## src/rtl/vga_fb_arbiter.sv

```systemverilog
// rtl/vga_fb_arbiter.sv - framebuffer RAM arbiter: display fetch priority, write client on idle cycles
module vga_fb_arbiter #(
  parameter int ADDR_W   = 19,
  parameter int DATA_W   = 3,
  parameter int WAIT_MAX = 1023
) (
  input  logic              clk,
  input  logic              rst_n,
  input  logic              disp_req,
  input  logic [ADDR_W-1:0] disp_addr,
  output logic              disp_valid,
  output logic [DATA_W-1:0] disp_data,
  input  logic              wr_req,
  input  logic [ADDR_W-1:0] wr_addr,
  input  logic [DATA_W-1:0] wr_data,
  output logic              wr_ack,
  output logic              ram_en,
  output logic              ram_we,
  output logic [ADDR_W-1:0] ram_addr,
  output logic [DATA_W-1:0] ram_wdata,
  input  logic [DATA_W-1:0] ram_rdata,
  output logic              wr_starved
);

  localparam int CNT_W = $clog2(WAIT_MAX + 1);

  typedef enum logic [1:0] {IDLE, RD, WR} state_t;

  state_t           state, next_state;
  logic             rd_pend;
  logic [CNT_W-1:0] wait_cnt, wait_cnt_next;

  // A write granted last edge (state WR, wr_ack high) is already consumed.
  always_comb begin
    next_state    = IDLE;
    wait_cnt_next = '0;
    if (disp_req)
      next_state = RD;
    else if (wr_req && state != WR)
      next_state = WR;
    if (wr_req && next_state != WR)
      wait_cnt_next = (wait_cnt == CNT_W'(WAIT_MAX)) ? wait_cnt : wait_cnt + CNT_W'(1);
  end

  always_ff @(posedge clk or negedge rst_n) begin
    if (!rst_n) begin
      state      <= IDLE;
      wait_cnt   <= '0;
      rd_pend    <= 1'b0;
      disp_valid <= 1'b0;
      disp_data  <= '0;
      wr_ack     <= 1'b0;
      ram_en     <= 1'b0;
      ram_we     <= 1'b0;
      ram_addr   <= '0;
      ram_wdata  <= '0;
      wr_starved <= 1'b0;
    end else begin
      state      <= next_state;
      wait_cnt   <= wait_cnt_next;
      ram_en     <= (next_state != IDLE);
      ram_we     <= (next_state == WR);
      wr_ack     <= (next_state == WR);
      if (next_state == RD) begin
        ram_addr <= disp_addr;
      end else if (next_state == WR) begin
        ram_addr  <= wr_addr;
        ram_wdata <= wr_data;
      end
      // RAM samples the read one edge after the grant; data is captured one edge later.
      rd_pend    <= (state == RD);
      disp_valid <= rd_pend;
      if (rd_pend)
        disp_data <= ram_rdata;
      if (wait_cnt_next == CNT_W'(WAIT_MAX))
        wr_starved <= 1'b1;
    end
  end

endmodule
```

## config.mk

```make
export PLATFORM = asap7
export DESIGN_NAME = vga_fb_arbiter
export DESIGN_NICKNAME = d
export VERILOG_FILES = /design/src/rtl/vga_fb_arbiter.sv
export SDC_FILE = /design/constraint.sdc
export NUM_CORES = 1
export LEC_CHECK = 0
export BUFFER_PORTS_ARGS = -buffer_cell BUFx2_ASAP7_75t_R
export CAP_MARGIN = 15
export CORE_MARGIN = 1
export CORE_UTILIZATION = 52
export CORNER = BC
export DETAILED_ROUTE_END_ITERATION = 7
export PLACE_DENSITY = 0.78
export REMOVE_ABC_BUFFERS = 1
export SLEW_MARGIN = 15
export SYNTH_ARGS = -nofsm -noshare
export SYNTH_HDL_FRONTEND = slang
export SYNTH_SLANG_ARGS = --single-unit
```

## constraint.sdc

```tcl
# times in ps, capacitances in fF
create_clock -name clk -period 225 [get_ports clk]
set_input_delay 22.5 -clock clk [delete_from_list [all_inputs] [get_ports clk]]
set_output_delay 22.5 -clock clk [all_outputs]
set_load 2 [all_outputs]
```

### Yosys cells after proc, flatten, opt, wreduce, memory -nomap -nowiden

Index checks and enable logic that the tools add are counted.

| storage, ports and cells | value |
|---|---|
| flip-flop bits (word level) | 42 |
| input port bits | 48 |
| output and inout port bits | 30 |
| logic and storage cells | 30 |

| cells by class | value |
|---|---|
| add/sub/neg operators | 1 |
| equality and inequality tests | 7 |
| mux-type cells | 6 |
| bitwise logic cells | 1 |
| reduce and logical (&&, ||, !) cells | 5 |

Operator list:

| cell | count |
|---|---|
| 19-bit 2-to-1 mux | 2 |
| 10-bit == test (second input constant) | 2 |
| 10-bit 2-to-1 mux | 2 |
| 10-bit by 1-bit adder with 10-bit output (second input constant) | 1 |
| 2-bit by 1-bit == test with 1-bit output (second input constant) | 2 |
| 2-bit 2-to-1 mux | 2 |
| 2-bit != test (second input constant) | 2 |
| 2-bit nonzero test | 2 |
| 2-bit == test (second input constant) | 1 |
| 1-bit logical AND | 2 |
| 2-bit AND reduction | 1 |
| 1-bit NOT | 1 |

### Logic depth before layout (Yosys ltp)

Gate-level depths: netlist of run 1.

| logic depth | value |
|---|---|
| word-level depth | 8 |
| depth in mapped cells | 7 |
| depth with buffers taken out | 5 |

### Worst setup path before layout of run 1

OpenSTA, ideal clock, no wires.

| path | value |
|---|---|
| path kind | reg-to-reg |
| from | reg wait_cnt[0] |
| to | reg wr_starved |
| data arrival time | 183.8 ps |
| slack | 26.4 ps |
| stages on the path, launching flop included | 8 |
| path buffers | 2 |
| cells stage by stage | DFFASRHQNx1 > BUFx6f > OR4x1 > BUFx6f > OR4x1 > NAND2x1 > AND4x1 > AO31x2 |

| between the ends | value |
|---|---|
| longest elaborated chain between the ends | 4 |

Ends and longest elaborated chain:

| what | line | RTL |
|---|---|---|
| start, declared | 31 | `logic [CNT_W-1:0] wait_cnt, wait_cnt_next;` |
| start signal, assigned | 60 | `wait_cnt <= wait_cnt_next;` |
| 10-bit by 1-bit adder with 10-bit output or 10-bit == test (tied branches) | 42 | `wait_cnt_next = (wait_cnt == CNT_W'(WAIT_MAX)) ? wait_cnt : wait_cnt + CNT_W'(1);` |
| 10-bit 2-to-1 mux * | 42 |  |
| 10-bit 2-to-1 mux * | 41 | `if (wr_req && next_state != WR)` |
| 10-bit == test * | 75 | `if (wait_cnt_next == CNT_W'(WAIT_MAX))` |
| end signal, assigned | 57 | `wr_starved <= 1'b0;` |
| end signal, assigned | 76 | `wr_starved <= 1'b1;` |
| end, declared | 22 | `output logic wr_starved` |

Mark *: on every way between the ends. The rest lies on a longest branch, timed or not.
A chain may end at the register's enable or synchronous reset.

### Final worst setup path of run 1

| path | value |
|---|---|
| from | reg wait_cnt[3] |
| to | reg wr_starved |

Same word-level chain as after synthesis.

==> results.yml, run 1 <==
setup_path:
  worst-path-max-fanout: 8
  crit_required_ps: 252
  crit_path_end_kind: "register"
  critPathArrivalTime_ps: 239
  worstSetupStartpointType: "register"
  worstSetupPathType: "register to register"
power_and_ir_drop:
  p_per_area_mw_per_mm2: 12900
  power_frac_seq: 0.449
  internal_power_uw: 344
  pwr-share-clk: 0.259
  ir_drop_mv: 3.51
  pwr-share-comb: 0.292
  switching_power_uw: 178
  p_leak_uw: 0.0194
  sw_frac_of_total: 0.341
die:
  core_area_um2: 58.0
  initial_core_util: 0.537
  die_area_um2: 94.8
  io_pins: 78
  die_h_um: 9.74
  fp.dieW_um: 9.74
  row_count: 28
timing:
  setup_viol: 0
  min_period_over_period: 0.940
  final_max_slew_viol_count: 0
  finalHoldViolations: 2
  tns_ps: 0
  relSlewSlack: 0.570
  rsz0062_at_grt: "no"
  hold_slack_ps: -2.17
  fin_worst_skew_ps: 3.97
  worst_slew_pin_slew_ps: 138
  fin_crit_ps: 212
  fmax_mhz: 4730
cells_and_area:
  fillers: 340
  diodes: 0
  syn_to_final_growth_pct: 30.5
  nNetsFinal: 398
  drive_gt1_frac: 0.407
  instances_no_fill: 407
  layout_commonest_cell: "BUFx2"
  mostFrequentLayoutCells: "BUFx2, AO21x1, DFFASRHQNx1, TIEHIx1, INVx1"
drt:
  firstDrtPassIters: 3
  wl_per_cell_um: 1.44
  drc: 0
  drt-initial-drc-count: 37
  drt-total-wl_um: 587
  vias: 2376
  final_antenna_net_count: 0
  viasPerCell: 5.84
placement:
  dp_hpwl_um: 459
  numPlacedInstances: 394
  gp_congestion: 0.558
  io_buffers: 77
grt:
  grt_pass1_vias: 2328
  grt_max_degree: 42
  grtUsageTotal: 0.0802
  grt_pass1_wl_um: 990
  grt-ovfl-total: 0
clock_network:
  clock_latency_ps: 40
  cts_max_level: 2
  clockRootBuffer: "BUFx2"
  numCtsBuffers: 5
  cts_tree: "built"
  clk_pin_slew_worst_paths_ps: 28
  cts.sink_count: 41
  clock_path_buffers: 2
yosys:
  yosysWarnings: 1
  yosys.area.top_type_share: 0.500
  synthCells: 227
  ys_ff_latch: 41
  ys_top_cells_by_area: "DFFASRHQNx1, AO21x1, AND2x2, AND3x1, INVx1"
  avgSynthCellArea_um2: 0.137
  synth_area_leader_cell: "DFFASRHQNx1"
  yosysSeqAreaShare: 0.500
  syn_area_um2: 31.1
  synth.distinct_cells: 25
status:
  violations: "negative hold slack"
  status: "finished, violations left"
run:
  cap_violations: 0
worst_hold_path:
  hold_path_class: "input port to asynchronous set/reset pin"
[synthesized netlist by cell type]
cell type / count
AND2x2: 25
AND3x1: 20
AND4x1: 2
AO21x1: 46
AO31x2: 1
AOI21x1: 1
BUFx2: 11
BUFx3: 1
BUFx6f: 2
DFFASRHQNx1: 41
INVx1: 38
NAND2x1: 3
NOR2x1: 5
NOR3x1: 1
OA211x2: 2
OA21x2: 9
OAI21x1: 5
OR2x2: 1
OR3x1: 2
OR3x2: 1
OR3x4: 2
OR4x1: 3
TIEHIx1: 1
XNOR2x2: 1
XOR2x2: 3
[logic make-up after synthesis]
family | synth area share
xor+xnor | 0.0206
compound gates | 0.196
simple gates | 0.191
buf+inv | 0.0914
flops | 0.500
other cells | 0.00141
[worst paths after layout]
kind	start	to	slack, ps	depth (start not counted)
min in group clk	wr_addr[1]	ram_addr[1]$_DFFE_PN0P_	3	3
worst min-delay path	rst_n	ram_addr[12]$_DFFE_PN0P_	-2	1
max in group asynchronous	rst_n	wait_cnt[8]$_DFF_PN0_	193	1
worst max-delay path	wait_cnt[3]$_DFF_PN0_	wr_starved$_DFFE_PN0P_	13	5
worst max register to register	wait_cnt[3]$_DFF_PN0_	wr_starved$_DFFE_PN0P_	13	5
worst min register to register	wait_cnt[9]$_DFF_PN0_	wait_cnt[9]$_DFF_PN0_	42	1
[layer usage]
layer | up-vias | routed length (µm) | GRT usage
M1 | 935 | - | -
M2 | 1214 | 193 | 0.158
M3 | 177 | 285 | 0.160
M4 | 50 | 66 | 0.0329
M5 | 0 | 42 | 0.0422
M6 | 0 | 0 | 0
M7 | - | 0 | 0
[power by group through the flow]
stage,Sequential [µW],Clock (µW),Combinational [µW]
after global routing,235,143,161
after CTS,234,136,153
after global placement,240,0,150
after detailed placement,240,0,151
after floorplan,241,0,89.9
final,234,135,152
[final cells by class]
cell class / count / area, µm² / share of cell area
clock buffer: 6 / 0.437 / 0.0108
clock inverter: 2 / 0.175 / 0.00431
inverter: 38 / 1.66 / 0.0409
multi-input combinational: 133 / 12.7 / 0.312
sequential: 41 / 15.5 / 0.383
tap: 56 / 1.63 / 0.0402
tie: 41 / 1.79 / 0.0442
timing repair buffer: 90 / 6.68 / 0.164
[sequential cells by signal, indices dropped and copies added (netlist names)]
signal,count
ram_addr,19
wait_cnt,10
disp_data,3
ram_wdata,3
disp_valid,1
ram_en,1
ram_we,1
rd_pend,1
state,1
wr_starved,1
[repair_timing]
item | in CTS | in global routing
gates resized for setup | 0 | 0
setup buffers | 0 | 0
hold buffers | 5 | 0
endpoints found under the hold margin | 5 | 0
setup endpoints to repair | 0 | 0
[per-stage QoR]
stage / setup slack, ps / util / cell area (µm²) / power [µW]
final: 13.4 / 0.700 / 40.6 / 522
after global routing: 8.56 / 0.700 / 40.6 / 539
after CTS: 14.2 / 0.700 / 40.6 / 524
after detailed placement: 19.3 / 0.684 / 39.6 / 392
after global placement: 20.7 / 0.684 / 39.6 / 390
after floorplan: 15.0 / - / 31.7 / 331
[worst max-delay path: stages (launching register included)]
cell	delay, ps
DFFASRHQNx1	56
OR4x1	51
OR4x1	40
NAND2x1	11
AND4x1	24
AO31x2	16
Power figures use the tool's default switching activity.
==> inputs of run 2 (changes only) <==
ABC_AREA = 1   (was unset)
PLACE_DENSITY = 0.84   (was 0.78)
==> run 2 against run 1 <==
- the flow still finishes with violations (negative hold slack)
- clock skew is 0.30 ps lower
- combinational power is 5% lower
- clock-buffer cell count is 1 lower
- cell count is 0.98% higher
- register-to-register slack better by 24 ps
- setup slack better by 24 ps
==> results.yml, run 2 <==
cells_and_area:
  top_regs: "ram_addr: 19 flops, wait_cnt: 10 flops"
  nNetsFinal: 402
  fin_util: 0.708
  layout_commonest_cell: "BUFx2"
  mostFrequentLayoutCells: "BUFx2, AO21x1, DFFASRHQNx1, TIEHIx1, INVx1"
  instances_no_fill: 411
  syn_to_final_growth_pct: 30.4
  fillers: 321
  top_register: "ram_addr"
  largest_register_ffs: 19
  drive_gt1_frac: 0.389
  diodes: 0
yosys:
  yosysSeqAreaShare: 0.487
  ys.flop_type: "DFFASRHQNx1"
  syn_area_um2: 31.9
  yosys.cell_count.top_type: "AO21x1"
  synthArstFlopShare: 1.00
  yosys.area_share.simple: 0.222
  synth_area_leader_cell: "DFFASRHQNx1"
  synth-xor-area-share: 0.0251
  ys_top_cells_by_count: "AO21x1, DFFASRHQNx1, INVx1, NOR2x1, AND2x2"
  ys_ff_latch: 41
  synth_comb_area_leader: "simple AND/OR/NAND/NOR gates"
  synth.distinct_cells: 23
  yosysWarnings: 1
  avgSynthCellArea_um2: 0.139
  synthCells: 230
  synth-compound-area-share: 0.183
  synthAdderAreaFrac: 0
  ys_top_cells_by_area: "DFFASRHQNx1, AO21x1, NOR2x1, AND2x2, INVx1"
  yosys.area.top_type_share: 0.487
power_and_ir_drop:
  ir_drop_mv: 3.20
  sw_frac_of_total: 0.355
  p_leak_uw: 0.0188
  switching_power_uw: 188
  power_frac_seq: 0.467
  pwr-share-clk: 0.259
  internal_power_uw: 342
  p_per_area_mw_per_mm2: 12800
  pwr-share-comb: 0.274
timing:
  tns_ps: 0
  fmax_mhz: 5320
  fin_crit_ps: 188
  timing.final.ws_setup_ps: 37.1
  hold_slack_ps: -2.28
  fin_worst_skew_ps: 3.67
  rsz0062_at_grt: "no"
  worst_slew_pin_slew_ps: 133
  setup_viol: 0
  finalHoldViolations: 2
  relSlewSlack: 0.585
  min_period_over_period: 0.835
  final_max_slew_viol_count: 0
grt:
  grt_pass1_wl_um: 965
  grt_pass1_vias: 2335
  grt_max_degree: 42
  grtUsageTotal: 0.0754
  grt-ovfl-total: 0
clock_network:
  cts.sink_count: 41
  cts_max_level: 2
  cts_tree: "built"
  numCtsBuffers: 5
  clock_path_buffers: 2
  cts-resized-gates: 0
  clk_pin_slew_worst_paths_ps: 31
  clockRootBuffer: "BUFx2"
  cts_setup_buffers: 0
  clock_latency_ps: 40
  holdBufCountCts: 7
die:
  fp.dieW_um: 9.83
  row_count: 28
  die_h_um: 9.83
  io_pins: 78
  core_area_um2: 58.8
  die_area_um2: 96.7
  initial_core_util: 0.543
drt:
  wl_m4_um: 89
  wl_per_cell_um: 1.36
  drt-total-wl_um: 557
  vias: 2275
  final_antenna_net_count: 0
  wl_m2_um: 181
  drc: 0
  topRoutingLayerUsed: "M5"
  viasPerCell: 5.54
  firstDrtPassIters: 4
  wl_m3_um: 254
  drt-initial-drc-count: 34
setup_path:
  reg2regPathDepth: 8
  critPathArrivalTime_ps: 214
  regToRegSetupSlack_ps: 37
  r2r_start: "wait_cnt[1]$_DFF_PN0_"
  worstSetupStartpointType: "register"
  worstSetupPathType: "register to register"
  worst-path-max-fanout: 5
  crit_chain: "NOR2x2 > NAND2x2 > NOR2x2 > NAND2x1 > NAND2x1 > AOI21x1 > NAND3x1 > OAI21x1"
  crit_path_end_kind: "register"
  worstReg2RegEnd: "wr_starved$_DFFE_PN0P_"
  crit_buf_inv: 0
  crit_required_ps: 252
  slowest_delay_ps: 58
  crit_cells: 8
  path_delay_family: "simple AND/OR/NAND/NOR gates"
  slowest_stage: "DFFASRHQNx1"
placement:
  numPlacedInstances: 396
  pre_cts_ws_ps: 42.8
  dp_hpwl_um: 456
  io_buffers: 77
  gp_congestion: 0.570
run:
  cap_violations: 0
status:
  violations: "negative hold slack"
  status: "finished, violations left"
worst_hold_path:
  hold_path_class: "input port to asynchronous set/reset pin"
[run 2: per-layer routing]
metal / track usage / vias to the layer above
M1: - / 909
M2: 0.142 / 1162
M3: 0.147 / 162
M4: 0.0537 / 42
M5: 0.0299 / 0
M6: 0 / 0
M7: 0 / -
[run 2: through the flow]
step,hold WS (ps),power [µW],area (µm²)
final,-2.28,531,41.6
after global routing,0.717,549,41.6
after CTS,1.64,534,41.6
after detailed placement,36.6,397,40.5
after global placement,36.4,395,40.5
after floorplan,5.60,339,33.0
[run 2: power by group through the flow]
stage | logic [µW] | registers, µW | clock network, µW
floorplan | 87.5 | 252 | 0
global placement | 142 | 253 | 0
detailed placement | 144 | 254 | 0
CTS | 146 | 248 | 140
global route | 153 | 249 | 147
finish | 145 | 248 | 138
[run 2: cells by family after synthesis]
logic type	Yosys count
other	1
AOI/OAI and AO/OA	62
DFF	41
xor gates and xnor gates	5
and+or+nand+nor	70
buffers and inverters	51
[run 2: how the worst max path moves through the flow]
stage	start	to	slack (ps)
after floorplan	ram_we$_DFF_PN0_	ram_addr[0]$_DFFE_PN0P_	6
after global placement	wait_cnt[1]$_DFF_PN0_	wr_starved$_DFFE_PN0P_	49
after detailed placement	wait_cnt[1]$_DFF_PN0_	wr_starved$_DFFE_PN0P_	43
after CTS	wait_cnt[1]$_DFF_PN0_	wr_starved$_DFFE_PN0P_	37
after global routing	wait_cnt[1]$_DFF_PN0_	wr_starved$_DFFE_PN0P_	29
final	wait_cnt[1]$_DFF_PN0_	wr_starved$_DFFE_PN0P_	37
[run 2: cell type report]
cell class / instances / area (µm²) / area share
flip-flops and latches: 41 / 15.5 / 0.374
multi-input cells: 137 / 13.7 / 0.330
repair buffers: 86 / 6.36 / 0.153
inverters: 42 / 1.92 / 0.0463
tie cells: 41 / 1.79 / 0.0431
well taps: 56 / 1.63 / 0.0393
clock buffers: 5 / 0.365 / 0.00876
clock inverters: 3 / 0.262 / 0.00631
==> inputs of run 3 (changes only) <==
clock period = 174 ps   (was 225 ps; I/O delays follow)
==> run 3 against run 2 <==
- the run now ends clean
- sequential cell count unchanged
- clock power increased by 76%
- wire length increased by 18%
- power increased by 46%
- cell count increased by 8.5%
- sequential share of layout area decreased by 2.5 points
- global-route usage increased by 0.95 points
- cell area increased by 7.3%
- utilization increased by 5.2 points
- critical endpoint unchanged
- largest cell class unchanged
- largest power group unchanged
- highest routed layer unchanged
==> results.yml, run 3 (synthesized netlist as in run 2, its figures left out) <==
timing:
  tns_ps: 0
  fmax_mhz: 5810
  relSlewSlack: 0.583
  final_max_slew_viol_count: 0
  min_period_over_period: 0.990
  setup_viol: 0
  rsz0062_at_grt: "yes"
  hold_slack_ps: 1.35
  finalHoldViolations: 0
  fin_crit_ps: 172
  worst_slew_pin_slew_ps: 133
  fin_worst_skew_ps: 3.36
drt:
  topRoutingLayerUsed: "M5"
  drc: 0
  drt-total-wl_um: 656
  wl_m3_um: 331
  wl_m2_um: 195
  drt-initial-drc-count: 30
  viasPerCell: 5.57
  final_antenna_net_count: 0
  firstDrtPassIters: 3
  wl_m4_um: 92
  wl_per_cell_um: 1.47
  vias: 2485
cells_and_area:
  layout_commonest_cell: "BUFx2"
  fin_util: 0.759
  drive_gt1_frac: 0.444
  diodes: 0
  top_register: "ram_addr"
  fillers: 278
  largest_register_ffs: 19
  top_regs: "ram_addr: 19 flops, wait_cnt: 10 flops"
  syn_to_final_growth_pct: 39.9
  postLayoutCellArea_um2: 44.6
  nNetsFinal: 437
  mostFrequentLayoutCells: "BUFx2, AO21x1, DFFASRHQNx1, TIEHIx1, INVx1"
worst_hold_path:
  hold_path_class: "input port to register"
power_and_ir_drop:
  ir_drop_mv: 4.79
  p_per_area_mw_per_mm2: 17300
  p_leak_uw: 0.0213
run:
  cap_violations: 0
clock_network:
  clockRootBuffer: "BUFx2"
  clock_path_buffers: 2
  numCtsBuffers: 5
  cts.sink_count: 41
  clock_latency_ps: 39
  cts_max_level: 2
  clk_pin_slew_worst_paths_ps: 28
  cts_tree: "built"
setup_path:
  critPathArrivalTime_ps: 199
  slowest_delay_ps: 53
  crit_chain: "NOR2x2 > NAND2x2 > XOR2x2 > AOI21x1 > NOR2x1 > NAND2x1 > OAI21x1"
  crit_path_end_kind: "register"
  worstSetupStartpointType: "register"
  slowest_stage: "DFFASRHQNx1"
  worstSetupPathType: "register to register"
  crit_required_ps: 200
  worst-path-max-fanout: 4
grt:
  grt_pass1_vias: 2432
  grt_pass1_wl_mm: 1.08
  grt-ovfl-total: 0
  grtUsageTotal: 0.0850
  grt_max_degree: 42
status:
  status: "finished clean"
die:
  core_area_um2: 58.8
  io_pins: 78
  row_count: 28
  initial_core_util: 0.543
  die_h_um: 9.83
  fp.dieW_um: 9.83
  die_area_um2: 96.7
placement:
  place_area_um2: 41.2
  io_buffers: 77
  dp_hpwl_um: 483
  gp_congestion: 0.557
[run 3: layer usage]
metal	global-route usage	vias up
M4	0.0487	39
M2	0.158	1290
M1	-	979
M3	0.176	177
M7	0	-
M6	0	0
M5	0.0343	0
[run 3: worst paths after layout]
check | end | startpoint | cells after the start | slack (ps)
setup / recovery | wr_starved$_DFFE_PN0P_ | wait_cnt[1]$_DFF_PN0_ | 7 | 2
hold / removal | ram_addr[17]$_DFFE_PN0P_ | wr_addr[17] | 3 | 1
setup reg to reg | wr_starved$_DFFE_PN0P_ | wait_cnt[1]$_DFF_PN0_ | 7 | 2
hold reg to reg | wr_starved$_DFFE_PN0P_ | wr_starved$_DFFE_PN0P_ | 1 | 37
max in group asynchronous | ram_addr[8]$_DFFE_PN0P_ | rst_n | 2 | 136
min in group asynchronous | ram_addr[13]$_DFFE_PN0P_ | rst_n | 2 | 7
[run 3: repair_timing]
| item | CTS | global route |
|---|---|---|
| pin swaps | 1 | 3 |
| setup endpoints to repair | 1 | 1 |
| setup buffers | 1 | 2 |
| hold endpoints to repair | 21 | 7 |
| resized for setup | 0 | 0 |
| hold buffers | 24 | 7 |
[run 3: cell type report]
type | instances | area (µm²) | share of cell area
tie | 41 | 1.79 | 0.0402
timing repair buffer | 121 | 9.07 | 0.203
sequential | 41 | 15.5 | 0.348
inverter | 42 | 1.92 | 0.0431
clock buffer | 8 | 0.948 | 0.0212
multi-input combinational | 137 | 13.7 | 0.307
tap | 56 | 1.63 | 0.0366
[run 3: report_power, final]
part           internal (µW)  switching [µW]
Clock                    129             114
Sequential               296            23.8
Combinational            108             100
Total                    534             238
[run 3: critical path, delay by kind of cell, from the launching register on]
kind	cells	cell delay, ps
and+or+nand+nor	4	58
xor gates and xnor gates	1	29
DFF	1	53
AOI/OAI and AO/OA	2	18
[run 3: stage by stage]
stage | setup WS, ps | power (µW) | instances
global route | -4.36 | 795 | 446
detailed placement | 3.57 | 520 | 404
floorplan | -44.7 | 439 | 261
CTS | 0.0169 | 770 | 437
finish | 1.77 | 772 | 446
global placement | 7.32 | 517 | 404
